`src/rtl/bit_frame_deserializer.sv`:
```
// bit_frame_deserializer
// Samples the raw serial line on each rising edge of the recovered bit clock,
// hunts for the sync word, then emits aligned DATA_W-bit words. A watchdog,
// scaled by the measured half-period, drops lock when the bit clock stalls.
//
// Ports:
//   clk        global clock (sole clock)
//   rst        asynchronous active-high reset
//   signal     raw serial line (asynchronous, synchronized here)
//   clk_rec    recovered bit clock, already in the clk domain
//   clk_freq   half-period count from clock recovery, 0 = unknown
//   hunt       one-cycle pulse forcing re-alignment
//   data_out   last completed word
//   data_valid one-cycle pulse, data_out updated this cycle
//   locked     high while aligned
//   clk_lost   sticky watchdog flag, cleared by the next sample strobe
`timescale 1ns/1ps

module bit_frame_deserializer #(
    parameter int unsigned       DATA_W    = 8,
    parameter logic [DATA_W-1:0] SYNC_WORD = 8'hA5,
    parameter int unsigned       CLK_LEN   = 16,
    parameter int unsigned       WD_SHIFT  = 2
) (
    input  logic               clk,
    input  logic               rst,
    input  logic               signal,
    input  logic               clk_rec,
    input  logic [CLK_LEN-1:0] clk_freq,
    input  logic               hunt,
    output logic [DATA_W-1:0]  data_out,
    output logic               data_valid,
    output logic               locked,
    output logic               clk_lost
);

    localparam int unsigned FILL_W = $clog2(DATA_W + 1);
    localparam int unsigned CNT_W  = $clog2(DATA_W);
    localparam int unsigned WD_W   = CLK_LEN + WD_SHIFT;

    localparam logic [FILL_W-1:0] FILL_FULL = FILL_W'(DATA_W);
    localparam logic [CNT_W-1:0]  CNT_LAST  = CNT_W'(DATA_W - 1);

    typedef enum logic [0:0] {
        ST_HUNT   = 1'b0,
        ST_LOCKED = 1'b1
    } state_t;

    state_t              state, state_n;
    logic                sig_m, sig_s;
    logic                rec_d;
    logic [DATA_W-1:0]   sh, sh_n;
    logic [FILL_W-1:0]   fill, fill_n;
    logic [CNT_W-1:0]    bit_cnt, bit_cnt_n;
    logic [WD_W-1:0]     wd, wd_n;
    logic [DATA_W-1:0]   data_out_n;
    logic                data_valid_n;
    logic                locked_n;
    logic                clk_lost_n;

    logic                strobe;
    logic [DATA_W-1:0]   sh_shift;
    logic [WD_W-1:0]     wd_limit;
    logic                wd_trip;

    // Input synchronizer and recovered-clock edge history
    always_ff @(posedge clk or posedge rst) begin
        if (rst) begin
            sig_m <= 1'b0;
            sig_s <= 1'b0;
            rec_d <= 1'b0;
        end else begin
            sig_m <= signal;
            sig_s <= sig_m;
            rec_d <= clk_rec;
        end
    end

    assign strobe   = clk_rec & ~rec_d;
    assign sh_shift = {sh[DATA_W-2:0], sig_s};
    assign wd_limit = WD_W'(clk_freq) << WD_SHIFT;

    // Trip once per stall: clk_lost blocks re-trips until a strobe clears it,
    // and a strobe in the same cycle always wins.
    assign wd_trip = (clk_freq != '0) && !strobe && !clk_lost && (wd == wd_limit);

    // State register and datapath registers
    always_ff @(posedge clk or posedge rst) begin
        if (rst) begin
            state      <= ST_HUNT;
            sh         <= '0;
            fill       <= '0;
            bit_cnt    <= '0;
            wd         <= '0;
            data_out   <= '0;
            data_valid <= 1'b0;
            locked     <= 1'b0;
            clk_lost   <= 1'b0;
        end else begin
            state      <= state_n;
            sh         <= sh_n;
            fill       <= fill_n;
            bit_cnt    <= bit_cnt_n;
            wd         <= wd_n;
            data_out   <= data_out_n;
            data_valid <= data_valid_n;
            locked     <= locked_n;
            clk_lost   <= clk_lost_n;
        end
    end

    // Next-state, alignment, word assembly and watchdog
    always_comb begin
        state_n      = state;
        sh_n         = sh;
        fill_n       = fill;
        bit_cnt_n    = bit_cnt;
        wd_n         = wd;
        data_out_n   = data_out;
        data_valid_n = 1'b0;
        clk_lost_n   = clk_lost;

        if (strobe) begin
            wd_n       = '0;
            clk_lost_n = 1'b0;
        end else if (wd != '1) begin
            wd_n = wd + WD_W'(1);
        end

        if (wd_trip) begin
            clk_lost_n = 1'b1;
            state_n    = ST_HUNT;
            sh_n       = '0;
            fill_n     = '0;
            bit_cnt_n  = '0;
        end

        if (hunt) begin
            // Hunt overrides any coincident strobe; that bit is dropped.
            state_n   = ST_HUNT;
            sh_n      = '0;
            fill_n    = '0;
            bit_cnt_n = '0;
        end else if (strobe) begin
            sh_n = sh_shift;
            case (state)
                ST_HUNT: begin
                    fill_n = (fill == FILL_FULL) ? FILL_FULL : fill + FILL_W'(1);
                    if ((fill_n == FILL_FULL) && (sh_shift == SYNC_WORD)) begin
                        state_n   = ST_LOCKED;
                        bit_cnt_n = '0;
                    end
                end
                ST_LOCKED: begin
                    if (bit_cnt == CNT_LAST) begin
                        data_out_n   = sh_shift;
                        data_valid_n = 1'b1;
                        bit_cnt_n    = '0;
                    end else begin
                        bit_cnt_n = bit_cnt + CNT_W'(1);
                    end
                end
                default: state_n = ST_HUNT;
            endcase
        end

        locked_n = (state_n == ST_LOCKED);
    end

endmodule

```
`config.mk`:
```
export PLATFORM = asap7
export DESIGN_NAME = bit_frame_deserializer
export DESIGN_NICKNAME = d
export VERILOG_FILES = /design/src/rtl/bit_frame_deserializer.sv
export SDC_FILE = /design/constraint.sdc
export NUM_CORES = 1
export LEC_CHECK = 0
export BUFFER_PORTS_ARGS = -buffer_cell BUFx4_ASAP7_75t_R
export CAP_MARGIN = 20
export CELL_PAD_IN_SITES_DETAIL_PLACEMENT = 2
export CELL_PAD_IN_SITES_GLOBAL_PLACEMENT = 2
export CORE_MARGIN = 1.5
export CORE_UTILIZATION = 43
export CORNER = TC
export DETAILED_ROUTE_END_ITERATION = 8
export PLACE_DENSITY = 0.85
export SLEW_MARGIN = 10
export SYNTH_ARGS = -nofsm -noshare
export SYNTH_HDL_FRONTEND = slang
export SYNTH_SLANG_ARGS = --single-unit
```
`constraint.sdc`:
```
# times in ps, capacitances in fF
create_clock -name clk -period 490 [get_ports clk]
set_clock_uncertainty 5 [all_clocks]
set_input_delay 49 -clock clk [delete_from_list [all_inputs] [get_ports clk]]
set_output_delay 49 -clock clk [all_outputs]
set_load 2 [all_outputs]
```
=== Word level (Yosys, flattened, before mapping) ===
Index checks and enable logic that the tools add are counted.

* Add/sub/neg operators: 3
* Multipliers: 0
* Divide/modulo/power cells: 0
* Magnitude comparators: 0
* Equality and inequality tests: 6
* Shift-type cells: 0
* Mux-type cells: 27
* Bitwise gates (word level): 4
* Reduce and logical (&&, ||, !) cells: 11

{| class="wikitable"
|+ Operators by type and width
! cell !! count
|-
| $mux 18 || 2
|-
| $mux 7 || 3
|-
| $mux 4 || 5
|-
| $add 18x1->18 const B || 1
|-
| $eq 18x18->1 || 1
|-
| $ne 18x18->1 const B || 1
|-
| $reduce_bool 16->1 || 1
|-
| $mux 3 || 5
|-
| $mux 1 || 11
|-
| $eq 4x4->1 const B || 2
|-
| $eq 8x8->1 const B || 1
|-
| $pmux 3 s2 || 1
|-
| $add 4x1->4 const B || 1
|-
| $logic_and 1x1->1 || 4
|-
| $reduce_and 4->1 || 1
|-
| $reduce_bool 2->1 || 2
|-
| $add 3x1->3 const B || 1
|-
| $eq 3x3->1 const B || 1
|-
| $not 1->1 || 3
|-
| $reduce_bool 3->1 || 1
|-
| $logic_not 1->1 || 2
|-
| $and 1x1->1 || 1
|}

* Register bits: 46
* Latch bits: 0
* Memory bits (writable): 0
* Bits in read-only memories: 0
* Bits of input ports: 21
* Memories kept: 0

=== Logic depth before layout (Yosys ltp) ===
Gate-level depths: netlist of the first run.

* Depth in word-level cells: 11
* Depth in mapped cells: 7
* Depth with buffers taken out: 5

=== Worst setup path before layout of the first run ===
OpenSTA, ideal clock, no wires.

* Path type: reg2reg
* Start point: register wd[2]
* End point: register wd[16]
* Setup time: 20.8 ps
* Arrival: 272.3 ps
* Data required time: 464.2 ps
* Setup slack: 191.9 ps
* Cell stages (with the launch flop): 7
* Path buffers: 1
* Cells stage by stage: DFFASRHQNx1 -> OR5x1 -> BUFx2 -> OR3x1 -> OR3x1 -> NAND2x1 -> AND3x1

* Word-level cells in the longest chain between the ends: 3

{| class="wikitable"
|+ RTL lines
! item !! line !! text
|-
| start, declared || 55 || <nowiki>logic [WD_W-1:0] wd, wd_n;</nowiki>
|-
| start signal, assigned || 104 || <nowiki>wd <= wd_n;</nowiki>
|-
| $add 18x1->18 || 127 || <nowiki>wd_n = wd + WD_W'(1);</nowiki>
|-
| $mux 18 || 126 || <nowiki>end else if (wd != '1) begin</nowiki>
|-
| $mux 18 || 123 || <nowiki>if (strobe) begin</nowiki>
|}

Several ways; a longest one is shown, not always the timed one. The select of a mux whose other input is x is not followed.
A chain may end at the register's enable or synchronous reset.

=== Worst setup path after layout of the first run ===
Same ends and word-level chain as after synthesis.

==> metrics.txt, run 1 <==
outcome=finished clean; final slew viol count=0; RSZ-0062 raised after global routing=no; Cell Count, Final, Fillers Out=403; # IOs=32; post-synthesis simple-gate area fraction=0.252; Routed Antenna Nets=0; crit-path cells=OR5x1 -> OR3x1 -> OR3x1 -> NAND2x1 -> AND3x1; final core utilization=0.522; Yosys reg bits=46; DP Cell Count=392; setup violators final=0; Fin Hold WS=5.58 ps; Core Region=85.8 um2; Fin Setup TNS=0 ps; DR iter-0 viols=90; Leak=31.4 nW; CP startpoint kind=flip-flop; placement row count=34; post-DP HPWL=615 um; worst hold path type=primary input to flip-flop; top cells by count, synth=46 x DFFASRHQNx1, 33 x INVx1, 21 x NAND2x1; starting density of the core=0.439; VDD IR-drop max=1160 uV; Final Critical Period=327 ps; fraction of layout cells with a size suffix above 1=0.257; post-route DRC violation count=0; clk sinks=46; Main synth FF type=DFFASRHQNx1; DRT Pass-1 Iters=4; crit path capture type=flip-flop; Req. time, crit path=526 ps; delay-heaviest family, CP=simple AND/OR/NAND/NOR gates; Die ar.=153 um2; most common cell in the synthesized netlist=DFFASRHQNx1; Die Y=12.4 um; vias in the first global route=2691; Via Count=2680; pwr dens=3500 mW/mm2; GPL Wtd Cong=0.528; Synthesis Warnings=1; Rel. slew slack=0.355; Place WS=170 ps; CTS Buf Count=5; clk buf depth=2; Async SR Flop Fraction=1.00; CP Data Arrival Time=363 ps; CTS tree=built; fin crit share=0.667; sequential element share of the synthesized area=0.463; GR Overflow Total=0; DR WL/cell=2.02 um; combinational family with the most area after synthesis=simple AND/OR/NAND/NOR gates; worst-path fanout max=7; post-layout worst setup margin=163 ps; CP most frequent cell=OR3x1; layout filler cell count=593; H-tree Lvls=2; Worst-Skew Late Latency=58 ps; Post-CTS Setup Bufs=0; vias per cell=6.65; fin area=44.8 um2; Total GRT Usage=0.0665; Root Buffer=BUFx2; Setup crit start=wd[2]; area share of fa/ha/maj cells after synthesis=0; total power=0.157 mW; f_max=3.06 GHz; Worst Path Buf+Inv=0; largest net degree at the start of global routing=47; Yosys cell types=30; Critical R2R Launch=wd[2]; # Max-Cap Violations=0; Synth top area share=0.463; first-pass GRT wire length=1310 um; Area Growth Syn to Fin=18.9%; worst-margin pin slew=206 ps; xor and xnor fraction of the mapped netlist area=0.0612; # diodes=0; slowest stage delay, CP=88 ps; Mapped Avg Cell Area=0.146 um2; Mapped Area=37.7 um2; post-synth top area cell=DFFASRHQNx1; clock transition at the registers of the reported paths=44 ps; final hold violation count=0; Synth area leaders=DFFASRHQNx1 46%, NAND2x1 4.9%, OR3x1 4.4%; CP max stage cell=DFFASRHQNx1; flop2flop setup slack=163 ps; I/O Buffers=31; fin nets=355; Routed WL=815 um; dpl cell area=43.9 um2; Mapped Cells=258; critical path type=flip-flop to flip-flop; post-synthesis compound-gate area fraction=0.160; Die Wd=12.4 um; hold_sp=clk_rec
==> worst reg2reg max path, delay by kind of cell, from the launching register on <==
family,cells,stage delay (ps)
flops,1,88
simple gates,5,218
==> what timing repair did <==
action,CTS,global route
hold buffers,2,1
endpoints found under the hold margin,2,1
gates resized for setup,0,0
==> placed cells by master, fill, tap and decap left out, drive strengths merged <==
cell,count
AND2,8
NOR3,3
AO32,10
OR2,4
AO221,1
OA21,13
XOR2,7
OAI22,2
AOI21,2
NAND2,21
AND5,4
AND3,9
NOR2,11
INV,36
OR4,9
AO211,1
BUF,40
AO21,7
OAI21,11
AO22,1
AND4,5
XNOR2,7
OR5,6
OA211,5
OR3,20
TIEHI,46
DFFASRHQN,46
==> sequential cells by signal (all words and copies together), names as in the netlist <==
signal      count
fill            4
state           1
wd             18
bit_cnt         3
clk_lost        1
rec_d           1
sig_s           1
sig_m           1
sh              7
data_valid      1
data_out        8
==> per-layer routing <==
metal | part of all wire | vias up | global-route usage | wire length (um)
M4 | 0.049 | 28 | 0.0129 | 40
M6 | 0 | 0 | 0 | 0
M7 | 0 | - | 0 | 0
M3 | 0.50 | 99 | 0.137 | 407
M2 | 0.41 | 1551 | 0.153 | 333
M5 | 0.042 | 0 | 0.0198 | 34
M1 | - | 1002 | - | -
==> report_power, final <==
part | leakage, nW | internal (mW) | switching, mW
clock network | 0.622 | 0.0134 | 0.0386
logic | 24.1 | 0.0148 | 0.0148
registers | 6.68 | 0.0691 | 0.00591
total | 31.4 | 0.0973 | 0.0593
==> layout make-up <==
| type | count | area, um2 | area share |
|---|---|---|---|
| multi-input combinational | 167 | 17.8 | 0.397 |
| sequential | 46 | 17.4 | 0.390 |
| timing repair buffer | 35 | 3.47 | 0.0775 |
| tie | 46 | 2.01 | 0.0450 |
| tap | 68 | 1.98 | 0.0443 |
| inverter | 33 | 1.46 | 0.0326 |
| clock buffer | 5 | 0.365 | 0.00814 |
| clock inverter | 3 | 0.248 | 0.00554 |
==> logic make-up (layout without fill, tap and decap cells) <==
kind of cell	after synthesis	count (layout)
flops	46	46
buf+inv	44	76
other cells	1	46
compound gates	53	53
simple gates	100	100
xor+xnor	14	14
==> final timing paths <==
| check | endpoint | cells after the start |
|---|---|---|
| setup / recovery | wd[16] | 5 |
| hold / removal | rec_d | 2 |
| setup reg to reg | wd[16] | 5 |
| hold reg to reg | sig_s | 1 |
| max in group asynchronous | wd[14] | 2 |
| min in group asynchronous | data_valid | 2 |
(Power assumes the default switching activity.)
==> run 2, diff against run 1 <==
- ABC_AREA: default -> 1
- CORE_UTILIZATION: 43 -> 41
- PLACE_DENSITY: 0.85 -> 0.82
- clock period: 490 -> 340 ps (I/O delays scaled with it)
==> run 2 against run 1 <==
Against the previous run:
- clock power increased by 84%
- area after synthesis increased by 34%
- count of clock-buffer cells in the layout increased by 2
- final area increased by 30%
- routed wire length increased by 31%
- synthesized cell count increased by 47%
- global-route usage increased by 0.15 points
- setup slack got worse by 130 ps
- core utilization decreased by 3.3 points
- sequential share of layout area decreased by 9.0 points
- flip-flop and latch count unchanged
==> metrics.txt, run 2 <==
outcome=finished clean; # IOs=32 (unchanged); post-synth top area cell=DFFASRHQNx1; Die Y=14.1 um (+14%); vias in the first global route=3371 (+25%); commonest non-fill, non-tap cell in the layout=NOR2x1; DR WL/cell=1.98 um (-2.3%); delay-heaviest family, CP=flip-flops; GPL Wtd Cong=0.529 (+0.15%); M3 Use GR=0.137 (-0.000151); post-synthesis simple-gate area fraction=0.353 (+0.101); setup violators final=0 (unchanged); Worst Path Buf+Inv=1 (+1); top cells by count, synth=71 x NOR2x1, 58 x NAND2x1, 46 x DFFASRHQNx1; Root Buffer=BUFx4; Synth top area share=0.347 (-0.116); crit path capture type=flip-flop; GR Util M2=0.164 (+0.0106); M4 Use GR=0.0152 (+0.00233); Worst-Skew Late Latency=59 ps (about the same); Total GRT Usage=0.0680 (+0.00148); busiest layer in global routing=M2; I/O Buffers=31 (unchanged); Mapped Area=50.3 um2 (+34%); # diodes=0 (unchanged); largest net degree at the start of global routing=47 (unchanged); fraction of layout cells with a size suffix above 1=0.237 (-0.0198); worst-margin pin slew=204 ps (-1.99 ps); # Max-Cap Violations=0 (unchanged); Die Wd=14.1 um (+14%); max reg flops=18 (unchanged); clk sinks=46 (unchanged); RSZ-0062 raised after global routing=no; worst-path fanout max=9 (+2); starting density of the core=0.423 (-0.0162); Area Growth Syn to Fin=15.7%; CTS tree=built; top flop regs=wd (18), data_out (8), sh (7); worst hold path type=primary input to flip-flop; clk buf depth=2 (unchanged); post-route DRC violation count=0 (unchanged); Leak=41.9 nW (+33%); Mapped Avg Cell Area=0.133 um2 (-9.0%); vias per cell=6.23 (-6.3%); GR Overflow Total=0 (unchanged); Mapped Cells=379 (+47%); most common cell in the synthesized netlist=NOR2x1; Main synth FF type=DFFASRHQNx1; CTS Buf Count=5 (unchanged); area occupied by multi-input gates=29.6 um2 (+66%); CP Data Arrival Time=339 ps (-24 ps); Final Critical Period=302 ps (-24.4 ps); final slew viol count=0 (unchanged); most frequent cells in the layout=71 x NOR2x1, 58 x NAND2x1, 46 x DFFASRHQNx1, 46 x TIEHIx1, 41 x INVx1; final hold violation count=0 (unchanged); Rel. slew slack=0.361 (+0.00623); Req. time, crit path=377 ps (-149 ps); first-pass GRT wire length=1730 um (+32%); Synthesis Warnings=1 (unchanged); f_max=3.31 GHz (+8.1%); slowest stage delay, CP=94 ps (+6 ps); pwr dens=5050 mW/mm2 (+44%); Routed Antenna Nets=0 (unchanged); Yosys reg bits=46 (unchanged); H-tree Lvls=2 (unchanged); placement row count=40 (+18%); fin crit share=0.890 (+0.223); Core Region=119 um2 (+39%); post-synthesis compound-gate area fraction=0.158 (-0.00158); Via Count=3366 (+26%); area share of fa/ha/maj cells after synthesis=0 (unchanged); Die ar.=198 um2 (+30%); VDD IR-drop max=2390 uV (+110%); Top reg by flops=wd; DRT Pass-1 Iters=2 (-2); crit-path cells=INVx1 -> NAND2x1 -> NAND3x1 -> NOR2x1 -> NAND2x1 -> NOR2x1 -> AOI21x1 -> AO22x1; Place WS=35.9 ps (-134 ps); Seq. cell area=17.4 um2 (unchanged); Async SR Flop Fraction=1.00 (unchanged); Fin Setup TNS=0 ps (unchanged); layout filler cell count=811 (+37%); CP startpoint kind=flip-flop; xor and xnor fraction of the mapped netlist area=0.0765 (+0.0153); CP max stage cell=DFFASRHQNx1; clock transition at the registers of the reported paths=27 ps (-17 ps); post-DP HPWL=865 um (+40%); Routed WL=1070 um (+31%); Yosys cell types=31 (+3.3%); sequential element share of the synthesized area=0.347 (-0.116); critical path type=flip-flop to flip-flop; combinational family with the most area after synthesis=simple AND/OR/NAND/NOR gates; Synth area leaders=DFFASRHQNx1 35%, NOR2x1 12%, NAND2x1 10%; fin nets=480 (+35%); DR iter-0 viols=54 (-40%); post-layout worst setup margin=37.6 ps (-126 ps)
## run 2: cell type report
type                    instances  area share
clock buffers                   7      0.0130
flip-flops and latches         46       0.300
inverters                      45      0.0348
multi-input cells             274       0.508
repair buffers                 41      0.0681
clock inverters                 1     0.00200
tie cells                      46      0.0346
well taps                      80      0.0401
## run 2: kinds of logic after synthesis
| group | Yosys count |
|---|---|
| simple gates | 180 |
| flops | 46 |
| xor+xnor | 24 |
| other cells | 1 |
| buf+inv | 58 |
| compound gates | 70 |
## run 2: report_power, final
part           switching, mW  internal, mW  leakage (nW)
logic                 0.0469        0.0361          33.8
registers            0.00909         0.106          7.02
clock network         0.0541        0.0416          1.06
total                  0.110         0.184          41.9
## run 2: repair_timing
| item | in CTS | in global routing |
|---|---|---|
| setup buffers | 0 | 0 |
| hold buffers | 5 | 0 |
| hold endpoints to repair | 6 | 0 |
| resized for setup | 0 | 0 |
## run 2: per-layer routing
| layer | vias up | wire (um) |
|---|---|---|
| M3 | 100 | 520 |
| M6 | 0 | 0 |
| M4 | 27 | 60 |
| M5 | 0 | 27 |
| M2 | 1929 | 458 |
| M1 | 1310 | - |
| M7 | - | 0 |
## run 2: worst min-delay path: stages
cell and delay (ps):
BUFx2 15, BUFx4 24, BUFx2 18
## run 2: final timing paths
kind                            slack (ps)  cells past startpoint    from     endpoint
worst min-delay path                     9                      3  signal        sig_m
worst min register to register          42                      1   sig_m        sig_s
worst max register to register          38                      8   wd[8]        sh[6]
worst max-delay path                    38                      8   wd[8]        sh[6]
min in group asynchronous               24                      2     rst  data_out[4]
max in group asynchronous              268                      2     rst        rec_d
## run 2: per-stage QoR
| stage | instances | hold slack (ps) | cell area [um2] | util | power (mW) |
|---|---|---|---|---|---|
| after floorplan | 424 | 18.6 | 52.3 | - | 0.184 |
| after global placement | 527 | 41.6 | 57.0 | 0.479 | 0.200 |
| after detailed placement | 527 | 41.6 | 57.0 | 0.479 | 0.201 |
| after CTS | 540 | 7.87 | 58.2 | 0.489 | 0.297 |
| after global routing | 540 | 6.61 | 58.2 | 0.489 | 0.307 |
| final | 540 | 8.73 | 58.2 | 0.489 | 0.294 |
==> run 3, diff against run 2 <==
- CELL_PAD_IN_SITES_DETAIL_PLACEMENT: 2 -> default
- CELL_PAD_IN_SITES_GLOBAL_PLACEMENT: 2 -> default
- CORE_UTILIZATION: 41 -> 55
- PLACE_DENSITY: 0.82 -> 0.75
==> run 3 against run 2 <==
Against the previous run:
- count of clock-buffer cells in the layout unchanged
- worst hold slack worse by 0.93 ps
- clock power rose by 2.6%
- die area decreased by 20%
- global-route usage grew 0.30 points
- core utilization grew 18 points
- combinational power fell by 0.7%
- largest cell class unchanged
- largest power group unchanged
- non-clock buffer count did not move
- sequential share of layout area is 0.075 points higher
- first-iteration DRC count grew 50%
==> metrics.txt, run 3 (same netlist as run 2, synthesis figures left out) <==
CP startpoint kind=flip-flop; DRT Pass-1 Iters=3 (+1); DP Cell Count=514 (-2.5%); # IOs=32 (unchanged); outcome=finished clean; Rel. slew slack=0.366 (+0.00532); GR Overflow Total=0 (unchanged); Cell Count, Final, Fillers Out=528 (-2.2%); Final Critical Period=307 ps (+4.70 ps); placement row count=34 (-15%); final core utilization=0.665 (+0.176); fin area=58.1 um2 (-0.25%); vias per cell=6.33 (+1.6%); flop2flop setup slack=33 ps (-5 ps); final hold violation count=0 (unchanged); most frequent cells in the layout=71 x NOR2x1, 58 x NAND2x1, 46 x DFFASRHQNx1, 46 x TIEHIx1, 41 x INVx1; fin crit share=0.903 (+0.0138); Leak=41.8 nW (-0.22%); clock transition at the registers of the reported paths=48 ps (+20 ps); Req. time, crit path=372 ps (-4 ps); final slew viol count=0 (unchanged); GPL Wtd Cong=0.551 (+4.2%); Die Y=12.6 um (-11%); Via Count=3344 (-0.65%); f_max=3.26 GHz (-1.5%); CTS tree=built; DR iter-0 viols=81 (+50%); Worst-Skew Late Latency=58 ps (about the same); Critical R2R Launch=wd[8]; Die ar.=158 um2 (-20%); starting density of the core=0.577 (+0.154); DR WL/cell=1.73 um (-12%); dpl cell area=56.5 um2 (-0.77%); I/O Buffers=31 (unchanged); Root Buffer=BUFx2; Total GRT Usage=0.0709 (+0.00297); Routed WL=915 um (-14%); Fin Setup TNS=0 ps (unchanged); clk sinks=46 (unchanged); pwr dens=5090 mW/mm2 (+0.75%); # Max-Cap Violations=0 (unchanged); Core Region=87.2 um2 (-27%); Area Growth Syn to Fin=15.4%; clk buf depth=2 (unchanged); setup violators final=0 (unchanged); top flop regs=wd (18), data_out (8), sh (7); max reg flops=18 (unchanged); worst hold path type=primary input to flip-flop; Setup crit start=wd[8]; crit path capture type=flip-flop; fraction of layout cells with a size suffix above 1=0.237 (unchanged); worst-path fanout max=9 (unchanged); commonest non-fill, non-tap cell in the layout=NOR2x1; largest net degree at the start of global routing=47 (unchanged); RSZ-0062 raised after global routing=no; Top reg by flops=wd; Routed Antenna Nets=0 (unchanged); # diodes=0 (unchanged); Die Wd=12.6 um (-11%); vias in the first global route=3096 (-8.2%); hold_sp=clk_rec; first-pass GRT wire length=1510 um (-13%); CTS Buf Count=5 (unchanged); post-DP HPWL=723 um (-16%); CP Data Arrival Time=339 ps (about the same); Fin Hold WS=7.80 ps (-0.931 ps); post-route DRC violation count=0 (unchanged); VDD IR-drop max=2190 uV (-8.3%); fin nets=480 (unchanged); worst-margin pin slew=203 ps (-1.70 ps); critical path type=flip-flop to flip-flop; H-tree Lvls=2 (unchanged)
## run 3: cell type report
| class | instances | area (um2) |
|---|---|---|
| Clock inverter | 1 | 0.321 |
| Tie cell | 46 | 2.01 |
| Fill cell | 482 | 29.2 |
| Inverter | 45 | 2.03 |
| Tap cell | 68 | 1.98 |
| Timing Repair Buffer | 41 | 3.95 |
| Multi-Input combinational cell | 274 | 29.6 |
| Clock buffer | 7 | 0.773 |
| Sequential cell | 46 | 17.4 |
## run 3: worst paths after layout
| kind | end | cells past startpoint |
|---|---|---|
| worst max-delay path | fill[2] | 9 |
| worst min-delay path | rec_d | 3 |
| worst max register to register | fill[2] | 9 |
| worst min register to register | sig_s | 1 |
| max in group asynchronous | bit_cnt[2] | 2 |
| min in group asynchronous | sig_m | 2 |
## run 3: through the flow
stage	total power, mW	setup slack, ps
after floorplan	0.184	51.5
after global placement	0.199	42.0
after detailed placement	0.200	37.6
after CTS	0.297	33.2
after global routing	0.305	20.0
final	0.295	32.9
## run 3: metal layers
| layer | wire length, um | GRT usage |
|---|---|---|
| M2 | 386 | 0.178 |
| M5 | 24 | 0.0166 |
| M6 | 0 | 0 |
| M3 | 427 | 0.135 |
| M4 | 77 | 0.0164 |
| M7 | 0 | 0 |
## run 3: worst max-delay path, stage by stage, from the launching register on
cell and delay [ps]:
DFFASRHQNx1 98, INVx1 31, NAND2x1 15, NAND3x1 19
NOR2x1 15, NAND2x1 14, NOR2x1 18, AOI21x1 39
OAI21x1 17, AOI21x1 14
## run 3: timing repair
| item | in CTS | in global routing |
|---|---|---|
| setup buffers | 0 | 0 |
| setup endpoints to repair | 0 | 0 |
| resized for setup | 0 | 0 |
| endpoints found under the hold margin | 6 | 1 |
| hold buffers | 5 | 1 |
## run 3: report_power, final
part           switching (mW)  internal (mW)
Clock                  0.0562         0.0420
Sequential            0.00920          0.106
Combinational          0.0462         0.0362
Total                   0.112          0.184
